**src/rtl/fetch_stage.sv**
```systemverilog
// Instruction-fetch stage: issues one req/ack read per instruction and loads the
// result into the IF/ID register, with a one-entry buffer that absorbs decode stalls.
`timescale 1ns/1ps

module fetch_stage #(
    parameter int                 ADDR_W    = 32,
    parameter int                 INSTR_W   = 32,
    parameter logic [INSTR_W-1:0] NOP_INSTR = '0
) (
    input  logic               CLK,
    input  logic               Reset,
    input  logic [ADDR_W-1:0]  pcAddress,
    output logic               PCWrite,
    output logic [ADDR_W-1:0]  pcPlus4,
    output logic               imemReq,
    output logic [ADDR_W-1:0]  imemAddr,
    input  logic               imemAck,
    input  logic [INSTR_W-1:0] imemData,
    input  logic               stallD,
    input  logic               flushF,
    output logic [INSTR_W-1:0] instrD,
    output logic [ADDR_W-1:0]  pcD,
    output logic               validD,
    output logic [1:0]         fsm_state
);

    // Handshake: a read is outstanding from the edge that raises imemReq until the
    // first edge that sees imemAck=1; imemAddr is stable over that whole window and
    // imemData is consumed on the ack edge only. One read in flight at a time.

    typedef enum logic [1:0] {
        IDLE = 2'd0,
        WAIT = 2'd1,
        FULL = 2'd2
    } state_t;

    state_t             state;
    state_t             state_next;
    logic               drop_pending;
    logic [INSTR_W-1:0] buf_instr;
    logic [ADDR_W-1:0]  buf_pc;

    logic ack_wait;
    logic discard;
    logic take_mem;
    logic to_buf;
    logic take_buf;
    logic issue;

    assign fsm_state = state;
    assign pcPlus4   = pcAddress + ADDR_W'(4);

    // State register
    always_ff @(posedge CLK) begin
        if (Reset) begin
            state <= IDLE;
        end else begin
            state <= state_next;
        end
    end

    // Next-state logic
    always_comb begin
        state_next = state;
        case (state)
            IDLE: state_next = WAIT;
            WAIT: begin
                if (imemAck) begin
                    if (flushF || drop_pending) begin
                        state_next = IDLE;
                    end else if (stallD) begin
                        state_next = FULL;
                    end else begin
                        state_next = IDLE;
                    end
                end
            end
            FULL: begin
                if (flushF || !stallD) begin
                    state_next = IDLE;
                end
            end
            default: state_next = IDLE;
        endcase
    end

    // Output/decode logic
    always_comb begin
        ack_wait = (state == WAIT) && imemAck;
        discard  = ack_wait && (flushF || drop_pending);
        take_mem = ack_wait && !discard && !stallD;
        to_buf   = ack_wait && !discard && stallD;
        take_buf = (state == FULL) && !stallD && !flushF;
        issue    = (state == IDLE);
        // A flush moves the PC to the redirect target even if nothing was fetched.
        PCWrite  = !Reset && (flushF || take_mem || ((state == FULL) && !stallD));
    end

    // Memory request, drop flag and stall buffer
    always_ff @(posedge CLK) begin
        if (Reset) begin
            imemReq      <= 1'b0;
            imemAddr     <= '0;
            drop_pending <= 1'b0;
            buf_instr    <= NOP_INSTR;
            buf_pc       <= '0;
        end else begin
            if (issue) begin
                imemReq  <= 1'b1;
                imemAddr <= pcAddress;
            end else if (ack_wait) begin
                imemReq <= 1'b0;
            end

            // The read cannot be cancelled, so a flush mid-read marks its data as stale.
            if (ack_wait) begin
                drop_pending <= 1'b0;
            end else if ((state == WAIT) && flushF) begin
                drop_pending <= 1'b1;
            end

            if (to_buf) begin
                buf_instr <= imemData;
                buf_pc    <= imemAddr;
            end
        end
    end

    // IF/ID pipeline register: flush > stall > new instruction > bubble
    always_ff @(posedge CLK) begin
        if (Reset) begin
            instrD <= NOP_INSTR;
            pcD    <= '0;
            validD <= 1'b0;
        end else if (flushF) begin
            instrD <= NOP_INSTR;
            pcD    <= '0;
            validD <= 1'b0;
        end else if (stallD) begin
            instrD <= instrD;
            pcD    <= pcD;
            validD <= validD;
        end else if (take_mem) begin
            instrD <= imemData;
            pcD    <= imemAddr;
            validD <= 1'b1;
        end else if (take_buf) begin
            instrD <= buf_instr;
            pcD    <= buf_pc;
            validD <= 1'b1;
        end else begin
            instrD <= NOP_INSTR;
            validD <= 1'b0;
        end
    end

endmodule

```
**config.mk**
```make
export PLATFORM = ihp-sg13g2
export DESIGN_NAME = fetch_stage
export DESIGN_NICKNAME = d
export VERILOG_FILES = /design/src/rtl/fetch_stage.sv
export SDC_FILE = /design/constraint.sdc
export NUM_CORES = 1
export LEC_CHECK = 0
export CAP_MARGIN = 0
export CORE_MARGIN = 20
export CORE_UTILIZATION = 40
export DETAILED_ROUTE_END_ITERATION = 8
export DONT_BUFFER_PORTS = 1
export GPL_TIMING_DRIVEN = 0
export PLACE_DENSITY = 0.58
export RECOVER_POWER = 50
export SETUP_SLACK_MARGIN = 0.05
export SKIP_CTS_REPAIR_TIMING = 1
export SLEW_MARGIN = 20
export SYNTH_ARGS = -nofsm -noshare
export SYNTH_HDL_FRONTEND = slang
export SYNTH_SLANG_ARGS = --single-unit
```
**constraint.sdc**
```tcl
create_clock -name CLK -period 2 [get_ports CLK]
set_clock_uncertainty 0.2 [all_clocks]
set_input_delay 0.4 -clock CLK [delete_from_list [all_inputs] [get_ports CLK]]
set_output_delay 0.4 -clock CLK [all_outputs]
set_load 0.005 [all_outputs]
```
==> run summary, run 1 <==
The post-CTS clock slew at the launch and capture registers of the worst setup and hold paths came out at 30 ps. The actual transition at the worst max-transition pin is 357 ps. The min-delay analysis places its worst path in the category in2reg. The clock net in this run drives a total of 165 sinks. In the routed layout, each cell is associated on average with a via count of 5.77. The peak-usage layer in the global routing report is Metal2.

The family with the most delay on the worst path is buffers and inverters. The sequential cell area came out at 8080 sq um. The number of endpoints with negative hold slack in the final report was 0. The worst setup path is captured at an output port.

The total iterations of the first detailed-routing run came out at 4. In the finished design, the share of the clock period the worst path needs comes to 1.02. Counting the fill cells in the layout gives 2099. TritonCTS built the clock tree. The finished layout holds 1269 standard cells, fillers aside. The initial utilization of the core area, before any placement, comes to 0.411. The detail route stage leaves a number of antenna-violating nets equal to 0. No sink is reached through more buffers than the 3 on the longest clock path. In the final layout, the multi-input gates occupy 5780 sq um. The number of global-route vias before repair is 7371.

The maximum number of pins on one net before global-route repair is 17. The overall die area is 54800 sq um. The stage delay of the slowest cell on the critical path is 190 ps. During tapcell insertion the tool placed 0 well taps. At the worst endpoint, the arrival time is 1430 ps. Headroom to the max-slew limit came out at 0.858. The source-to-sink clock delay at the later pin of the worst-skew pair is 380 ps. The minimum period implied by the final worst setup slack came out at 2030 ps.

The setup TNS after final layout came out at -115 ps. For this run, the number of Yosys warnings is 1. STA classifies the critical path startpoint as an input pin. For this design the ratio of total power to cell area is 439 nW/um^2. The via total after detailed routing came out at 7316. Leaving out fill and tap cells, the most frequent cells in the layout are 165 x sg13g2_tiehi, 164 x sg13g2_dfrbpq_1, 139 x sg13g2_nand2_1, 131 x sg13g2_a21oi_1, 112 x sg13g2_buf_1. The count of pins over their slew limit came out at 0. After detailed routing, the average wire length per cell comes to 30.0 microns.

The wire length of the first global-routing pass came out at 55100 microns. The core box area came out at 36700 sq um. The cell with the largest stage delay on the worst path is sg13g2_nor4_2. The synthesized design contains 165 register bits.

Routability-driven placement finished with a final weighted congestion of 0.567. The Metal2 track demand over resource in global routing came out at 0.218. The antenna diode count is 0. The final worst hold slack came out at 15.2 ps.

After detailed placement, the design holds a cell count of 1142. The number of core rows is 50. The die width is 234 microns. The Metal3 usage is 0.146. A synthesized cell averages 16.7 sq um. The detailed router finished its first iteration with 284 violations. The final reports fail on max-fanout violations, negative setup slack.

The global-route usage over all layers came out at 0.0894. Summed over all cells, the static leakage comes to 1170 nW. The library cell used most frequently in the layout, excluding fill and tap cells, is sg13g2_tiehi. The required time at the endpoint of the critical path is 1400 ps. The final-report setup violation count is 10.

Derived from the worst setup path, the maximum achievable clock frequency is 492 MHz. The number of nets in the finished design came out at 1335. The total wire length came out at 38000 microns.

The cell area that synthesis handed to floorplanning was 15100 sq um. The root buffer cell chosen for the clock tree is sg13g2_buf_8. Of the cells placed in the final design, the portion with a size suffix greater than 1 is 0.0954. The half-perimeter wire length of the detailed placement result is 29800 microns. The final routed DRC violation total came out at 0. Synthesis instantiated 28 different standard cells from the library. The worst voltage drop across the vdd grid is 6250 uV. The number of instances in the synthesized netlist is 905. The number of max-fanout violations in the final report is 1. Setup repair after global routing could not meet its margin everywhere. The number of top-level design ports is 202. The share of synthesized area occupied by flip-flops and latches came out at 0.536. The worst path setup slack after routing is -33.6 ps. The remaining global-route overflow came out at 0. The critical path goes through buf_16 -> nand4_1 -> buf_4 -> nor4_2 -> buf_8 -> buf_16 -> buf_2 -> nand4_1 -> xnor2_1.

Relative to the synthesized area, the layout overhead comes to 29.9%. The buffer and inverter count on the worst path came out at 5. The number of antenna violations at the first check in global routing is 1. Of all nets on the critical path, the largest fanout is 5. Measured along the y axis, the die boundary spans 234 microns.

The run finished, with violations left. The number of clock buffers added by TritonCTS is 49. Across the run, the number of max-cap violations was 0.

The Metal4 track demand over resource is 0.00232. Buffers placed on the I/O ports in this run total 0. By startpoint and endpoint, the worst setup path is classified as in2out. The H-tree was split into 5 levels.
==> power breakdown <==
part | internal, mW | total [mW] | switching [mW]
Clock | 2.38 | 3.49 | 1.11
Sequential | 4.58 | 4.64 | 0.0641
Combinational | 0.202 | 0.463 | 0.261
==> through the flow <==
stage	utilization	power (mW)	instance area (sq um)	setup slack (ps)
6_report	0.534	8.60	19600	-33.6
5_1_grt	0.534	8.88	19600	-122
4_1_cts	0.500	8.57	18300	-568
3_5_place_dp	0.458	5.06	16800	-563
3_3_place_gp	0.444	5.03	16300	-90.7
2_1_floorplan	-	4.91	16300	177
==> cells in the mapped netlist <==
cell | number | share of area
sg13g2_nor2b_1 | 2 | 0.0012
sg13g2_nor2_2 | 1 | 0.00072
sg13g2_and4_1 | 4 | 0.0038
sg13g2_nor3_2 | 1 | 0.0011
sg13g2_nor2_1 | 70 | 0.034
sg13g2_or2_1 | 2 | 0.0012
sg13g2_nand4_1 | 10 | 0.0072
sg13g2_nand3b_1 | 2 | 0.0017
sg13g2_buf_2 | 19 | 0.011
sg13g2_nand2_1 | 140 | 0.067
sg13g2_buf_16 | 1 | 0.0030
sg13g2_nand3_1 | 9 | 0.0054
sg13g2_buf_4 | 13 | 0.013
sg13g2_dfrbpq_1 | 165 | 0.54
sg13g2_nor3_1 | 67 | 0.040
sg13g2_buf_8 | 12 | 0.019
sg13g2_inv_1 | 38 | 0.014
sg13g2_a221oi_1 | 64 | 0.062
sg13g2_nand2b_1 | 65 | 0.039
sg13g2_xnor2_1 | 25 | 0.024
sg13g2_a21oi_1 | 132 | 0.079
sg13g2_buf_1 | 45 | 0.022
sg13g2_xor2_1 | 4 | 0.0038
sg13g2_or4_1 | 1 | 0.00096
sg13g2_tiehi | 1 | 0.00048
sg13g2_nor4_2 | 3 | 0.0043
sg13g2_o21ai_1 | 3 | 0.0018
sg13g2_and2_1 | 6 | 0.0036
==> worst paths after layout <==
check | from | end | slack, ps | cells after the start
setup / recovery | pcAddress[2] | pcPlus4[17] | -30 | 9
hold / removal | imemData[0] | instrD[0] | 20 | 2
setup reg to reg | fsm_state[1] | buf_pc[9] | 80 | 10
hold reg to reg | buf_pc[3] | buf_pc[3] | 100 | 2
==> flip-flops by register name, summed over array words and instances, names as in the netlist <==
register and cells:
imemReq 1, imemAddr 32, pcD 32, buf_pc 32, drop_pending 1, buf_instr 32, instrD 32, validD 1
fsm_state 2
==> area by class of cell <==
| class | count | area share |
|---|---|---|
| Tie cell | 165 | 0.0611 |
| Inverter | 38 | 0.0107 |
| Multi-Input combinational cell | 611 | 0.295 |
| Clock inverter | 5 | 0.00139 |
| Timing Repair Buffer | 146 | 0.0898 |
| Buffer | 90 | 0.0524 |
| Sequential cell | 165 | 0.413 |
| Clock buffer | 49 | 0.0768 |
==> cells by family (layout without fill, tap and decap cells) <==
logic type                after synthesis  count (layout)  share of synthesized area
DFF                                   165             165                      0.536
AOI/OAI and AO/OA                     199             199                      0.143
and+or+nand+nor                       383             383                      0.212
xor gates and xnor gates               29              29                     0.0279
other                                   1             165                   0.000481
buffers and inverters                 128             328                     0.0811
==> per-layer routing <==
metal | vias to the layer above | share of wire | wire, microns
Metal5 | - | 0 | 0
Metal4 | 0 | 0.024 | 902
Metal3 | 102 | 0.45 | 17100
Metal2 | 3415 | 0.53 | 20000
Metal1 | 3799 | - | -
No activity file was read; power rests on OpenSTA's default activity.
==> inputs of run 2 (changes only) <==
--- a/config.mk
+++ b/config.mk
@@ -5,13 +5,14 @@
 export SDC_FILE = /design/constraint.sdc
 export NUM_CORES = 1
 export LEC_CHECK = 0
+export ABC_AREA = 1
 export CAP_MARGIN = 0
 export CORE_MARGIN = 20
 export CORE_UTILIZATION = 40
 export DETAILED_ROUTE_END_ITERATION = 8
 export DONT_BUFFER_PORTS = 1
 export GPL_TIMING_DRIVEN = 0
-export PLACE_DENSITY = 0.58
+export PLACE_DENSITY = 0.59
 export RECOVER_POWER = 50
 export SETUP_SLACK_MARGIN = 0.05
 export SKIP_CTS_REPAIR_TIMING = 1
==> run 2 against run 1 <==
Effect of this change:
- the run ends with negative hold slack, max-fanout violations, negative setup slack unresolved
- critical path type unchanged
- die area fell by 8.6%
- synthesized cell count fell by 11%
- core utilization rose by 1.7 points
- fmax fell by 36%
- worst hold slack got worse by 19 ps
- flip-flop and latch count did not move
- cell count fell by 8.0%
==> run summary, run 2 <==
Result of the run: finished with violations (unchanged). Failing checks: negative hold slack, max-fanout violations, negative setup slack (was max-fanout violations, negative setup slack). The compound-gate portion of the synthesized area came out at 0.233 (was 0.143).

The share of Yosys cell area claimed by the top area cell type was 0.598 (was 0.536). The worst voltage drop across the vdd grid is 13500 uV (was 6250 uV). The final period utilization came out at 1.59 (was 1.02). Top area cells in the synthesized netlist: sg13g2_dfrbpq_1 60%, sg13g2_a21oi_1 11%, sg13g2_o21ai_1 6.8% (was sg13g2_dfrbpq_1 54%, sg13g2_a21oi_1 7.9%, sg13g2_nand2_1 6.7%). Top cell types by occurrence after synthesis: 169 x sg13g2_a21oi_1, 165 x sg13g2_dfrbpq_1, 106 x sg13g2_inv_1 (was 165 x sg13g2_dfrbpq_1, 140 x sg13g2_nand2_1, 132 x sg13g2_a21oi_1).

The Yosys warning count came to 1 (unchanged). The number of top-level design ports is 202 (unchanged). The simple logic cell fraction of the synthesized area is 0.0734 (was 0.212). The effective utilization at floorplan is 0.415 (was 0.411). The number of max-fanout violations in the final report is 1 (unchanged). The post-CTS clock slew at the launch and capture registers of the worst setup and hold paths is 30 ps (about the same). The number of H-tree levels came to 5 (unchanged). The required time at the endpoint of the critical path was 1400 ps (about the same).

The parity-gate share of the synthesized area counting xor and xnor cells is 0.0182 (was 0.0279). The overall die area is 50100 sq um (was 54800 sq um). The number of well taps came out at 0 (unchanged). The per-instance average area after synthesis is 16.7 sq um (about the same).

The mean routed wirelength per cell is 29.3 microns (was 30.0 microns). The netlist area before placement is 13500 sq um (was 15100 sq um). The biggest fanout along the worst timing path is 8 (was 5). The number of core rows came out at 47 (was 50). The number of global-route vias before repair is 6277 (was 7371). The die height came out at 224 microns (was 234 microns).

The count of buffers inserted at the top-level ports is 0 (unchanged). The cell area power density came out at 476 nW/um^2 (was 439 nW/um^2). The biggest area consumer among synthesized cells is sg13g2_dfrbpq_1 (unchanged).

The source-to-sink clock delay at the later pin of the worst-skew pair is 380 ps (about the same). The category of the most critical setup path was in2out (unchanged). The worst path setup slack after routing came out at -1180 ps (was -33.6 ps). The antenna diode count is 0 (unchanged). The number of different library cells in the post-synthesis netlist is 17 (was 28). The final instance area came to 18000 sq um (was 19600 sq um). The remaining max-slew budget at the tightest pin came out at 0.896 (was 0.858).

The remaining global-route overflow came out at 0 (unchanged). The fraction of final layout cells sized beyond drive strength 1 was 0.0659 (was 0.0954). The die width came out at 224 microns (was 234 microns). The post-placement worst setup slack is -1550 ps (was -563 ps). The TritonCTS clock tree is built (unchanged). The startpoint kind of the worst setup timing path is an input pin (unchanged). The via total after detailed routing is 6557 (was 7316). The cell with the most instances after synthesis is sg13g2_a21oi_1 (was sg13g2_dfrbpq_1). The final routed DRC violation total is 0 (unchanged). The leading cell type in the layout, fill and taps excluded is sg13g2_a21oi_1 (was sg13g2_tiehi). The clock sink count is 165 (unchanged). The signed area change from the synthesized netlist to the final layout is 32.8% (was 29.9%). Most used cells in the layout excluding fill and tap cells: 168 x sg13g2_a21oi_1, 165 x sg13g2_dfrbpq_1, 165 x sg13g2_tiehi, 125 x sg13g2_buf_1, 110 x sg13g2_inv_1 (was 165 x sg13g2_tiehi, 164 x sg13g2_dfrbpq_1, 139 x sg13g2_nand2_1, 131 x sg13g2_a21oi_1, 112 x sg13g2_buf_1).

The actual transition at the worst max-transition pin came out at 261 ps (was 357 ps). The total wire length is 34200 microns (was 38000 microns). The maximum clock frequency is 314 MHz (was 492 MHz). The count of antenna-violating nets left after detailed routing came out at 0 (unchanged). The weighted congestion at the end of routability-driven global placement came to 0.584 (was 0.567). The routed via count divided by cell count is 5.61 (was 5.77). The total iterations of the first detailed-routing run is 4 (unchanged). The cell area after placement is 15200 sq um (was 16800 sq um). The wire length of the first global-routing pass was 48000 microns (was 55100 microns). The signal arrival time at the worst endpoint came out at 2580 ps (was 1430 ps). RSZ-0062 raised after global routing: yes (unchanged).

The register bit total from synthesis came out at 165 (unchanged). The worst hold path class is in2reg (unchanged). The starting DRC count in detailed routing was 233 (was 284).

The prevailing post-synth register cell is sg13g2_dfrbpq_1 (unchanged). The largest family of logic cells by synthesized area is compound AO/OA/AOI/OAI gates (was simple AND/OR/NAND/NOR gates). The minimum period implied by the final worst setup slack is 3180 ps (was 2030 ps). The endpoint type of the worst setup path was an output port (unchanged). The static leakage came out at 1020 nW (was 1170 nW). The number of nets in the finished design is 1234 (was 1335). The count of pins over their slew limit was 0 (unchanged). The final-report setup violation count was 18 (was 10).

The number of instances in the synthesized netlist is 809 (was 905). The number of max-cap violations is 0 (unchanged). The share of synthesized area occupied by flip-flops and latches came to 0.598 (was 0.536). The global-route usage over all layers came out at 0.0858 (was 0.0894). The half-perimeter wire length of the detailed placement result came out at 26400 microns (was 29800 microns). The final worst hold slack came out at -3.67 ps (was 15.2 ps).

The CTS buffer count came out at 49 (unchanged). The fraction of synthesized area in multiplexers came to 0 (unchanged). The number of endpoints with negative hold slack in the final report came out at 1 (was 0). The number of antenna violations at the first check in global routing was 0 (was 1).

The root buffer cell is sg13g2_buf_8 (unchanged). The maximum number of pins on one net before global-route repair came out at 17 (unchanged). The number of buffers between clock root and the deepest sink came to 3 (unchanged). The core box area came out at 32600 sq um (was 36700 sq um). The end-of-flow core utilization came to 0.551 (was 0.534).
==> run 2: layer usage <==
metal / wire (microns) / vias up / share of wire / GRT usage
Metal1: - / 3450 / - / -
Metal2: 18200 / 3012 / 0.53 / 0.208
Metal3: 15500 / 95 / 0.45 / 0.141
Metal4: 495 / 0 / 0.014 / 0.000695
Metal5: 0 / - / 0 / 0
==> run 2: area by class of cell <==
class | count | area [sq um]
clock buffers | 49 | 1500
inverters | 106 | 579
fillers | 1776 | 14600
plain buffers | 64 | 466
repair buffers | 141 | 1680
flip-flops and latches | 165 | 8080
multi-input cells | 473 | 4420
tie cells | 165 | 1200
clock inverters | 5 | 27.2
==> run 2: metrics by stage <==
| stage | power [mW] | TNS (ps) | instances | hold WS [ps] |
|---|---|---|---|---|
| after floorplan | 4.87 | -9400 | 973 | 66.6 |
| after global placement | 4.97 | -15610 | 973 | 75.9 |
| after detailed placement | 5.00 | -30150 | 1033 | 79.9 |
| after CTS | 8.48 | -16490 | 1087 | -138 |
| after global routing | 8.78 | -15790 | 1168 | 3.96 |
| final | 8.54 | -13340 | 1168 | -3.67 |
==> run 2: worst paths after layout <==
kind | from | depth (start not counted) | slack, ps | endpoint
max | pcAddress[2] | 15 | -1180 | pcPlus4[28]
min | pcAddress[30] | 2 | -4 | imemAddr[30]
max reg2reg | fsm_state[0] | 11 | 180 | instrD[29]
min reg2reg | buf_pc[31] | 2 | 90 | buf_pc[31]
==> run 2: report_power, final <==
| part | internal [mW] | total (mW) | switching [mW] |
|---|---|---|---|
| clock network | 2.38 | 3.49 | 1.11 |
| logic | 0.154 | 0.389 | 0.235 |
| registers | 4.59 | 4.67 | 0.0731 |
| total | 7.13 | 8.54 | 1.42 |
==> run 2: worst max-delay path, cell delays in order <==
cell and delay (ps):
sg13g2_nand2_2 60, sg13g2_nor3_2 150, sg13g2_nand4_1 210, sg13g2_nor3_2 210, sg13g2_nand4_1 190, sg13g2_nor3_2 210, sg13g2_nand4_1 160, sg13g2_buf_2 120
sg13g2_nor3_2 150, sg13g2_nand4_1 140, sg13g2_buf_2 120, sg13g2_nor3_2 110, sg13g2_buf_8 110, sg13g2_nand2_2 70, sg13g2_xnor2_1 150
==> run 2: cell families (layout without fill, tap and decap cells) <==
family	Yosys count	after routing
AO/OA/AOI/OAI	335	335
buffers and inverters	170	365
flip-flops	165	165
AND/OR/NAND/NOR	121	121
XOR/XNOR	17	17
other	1	165
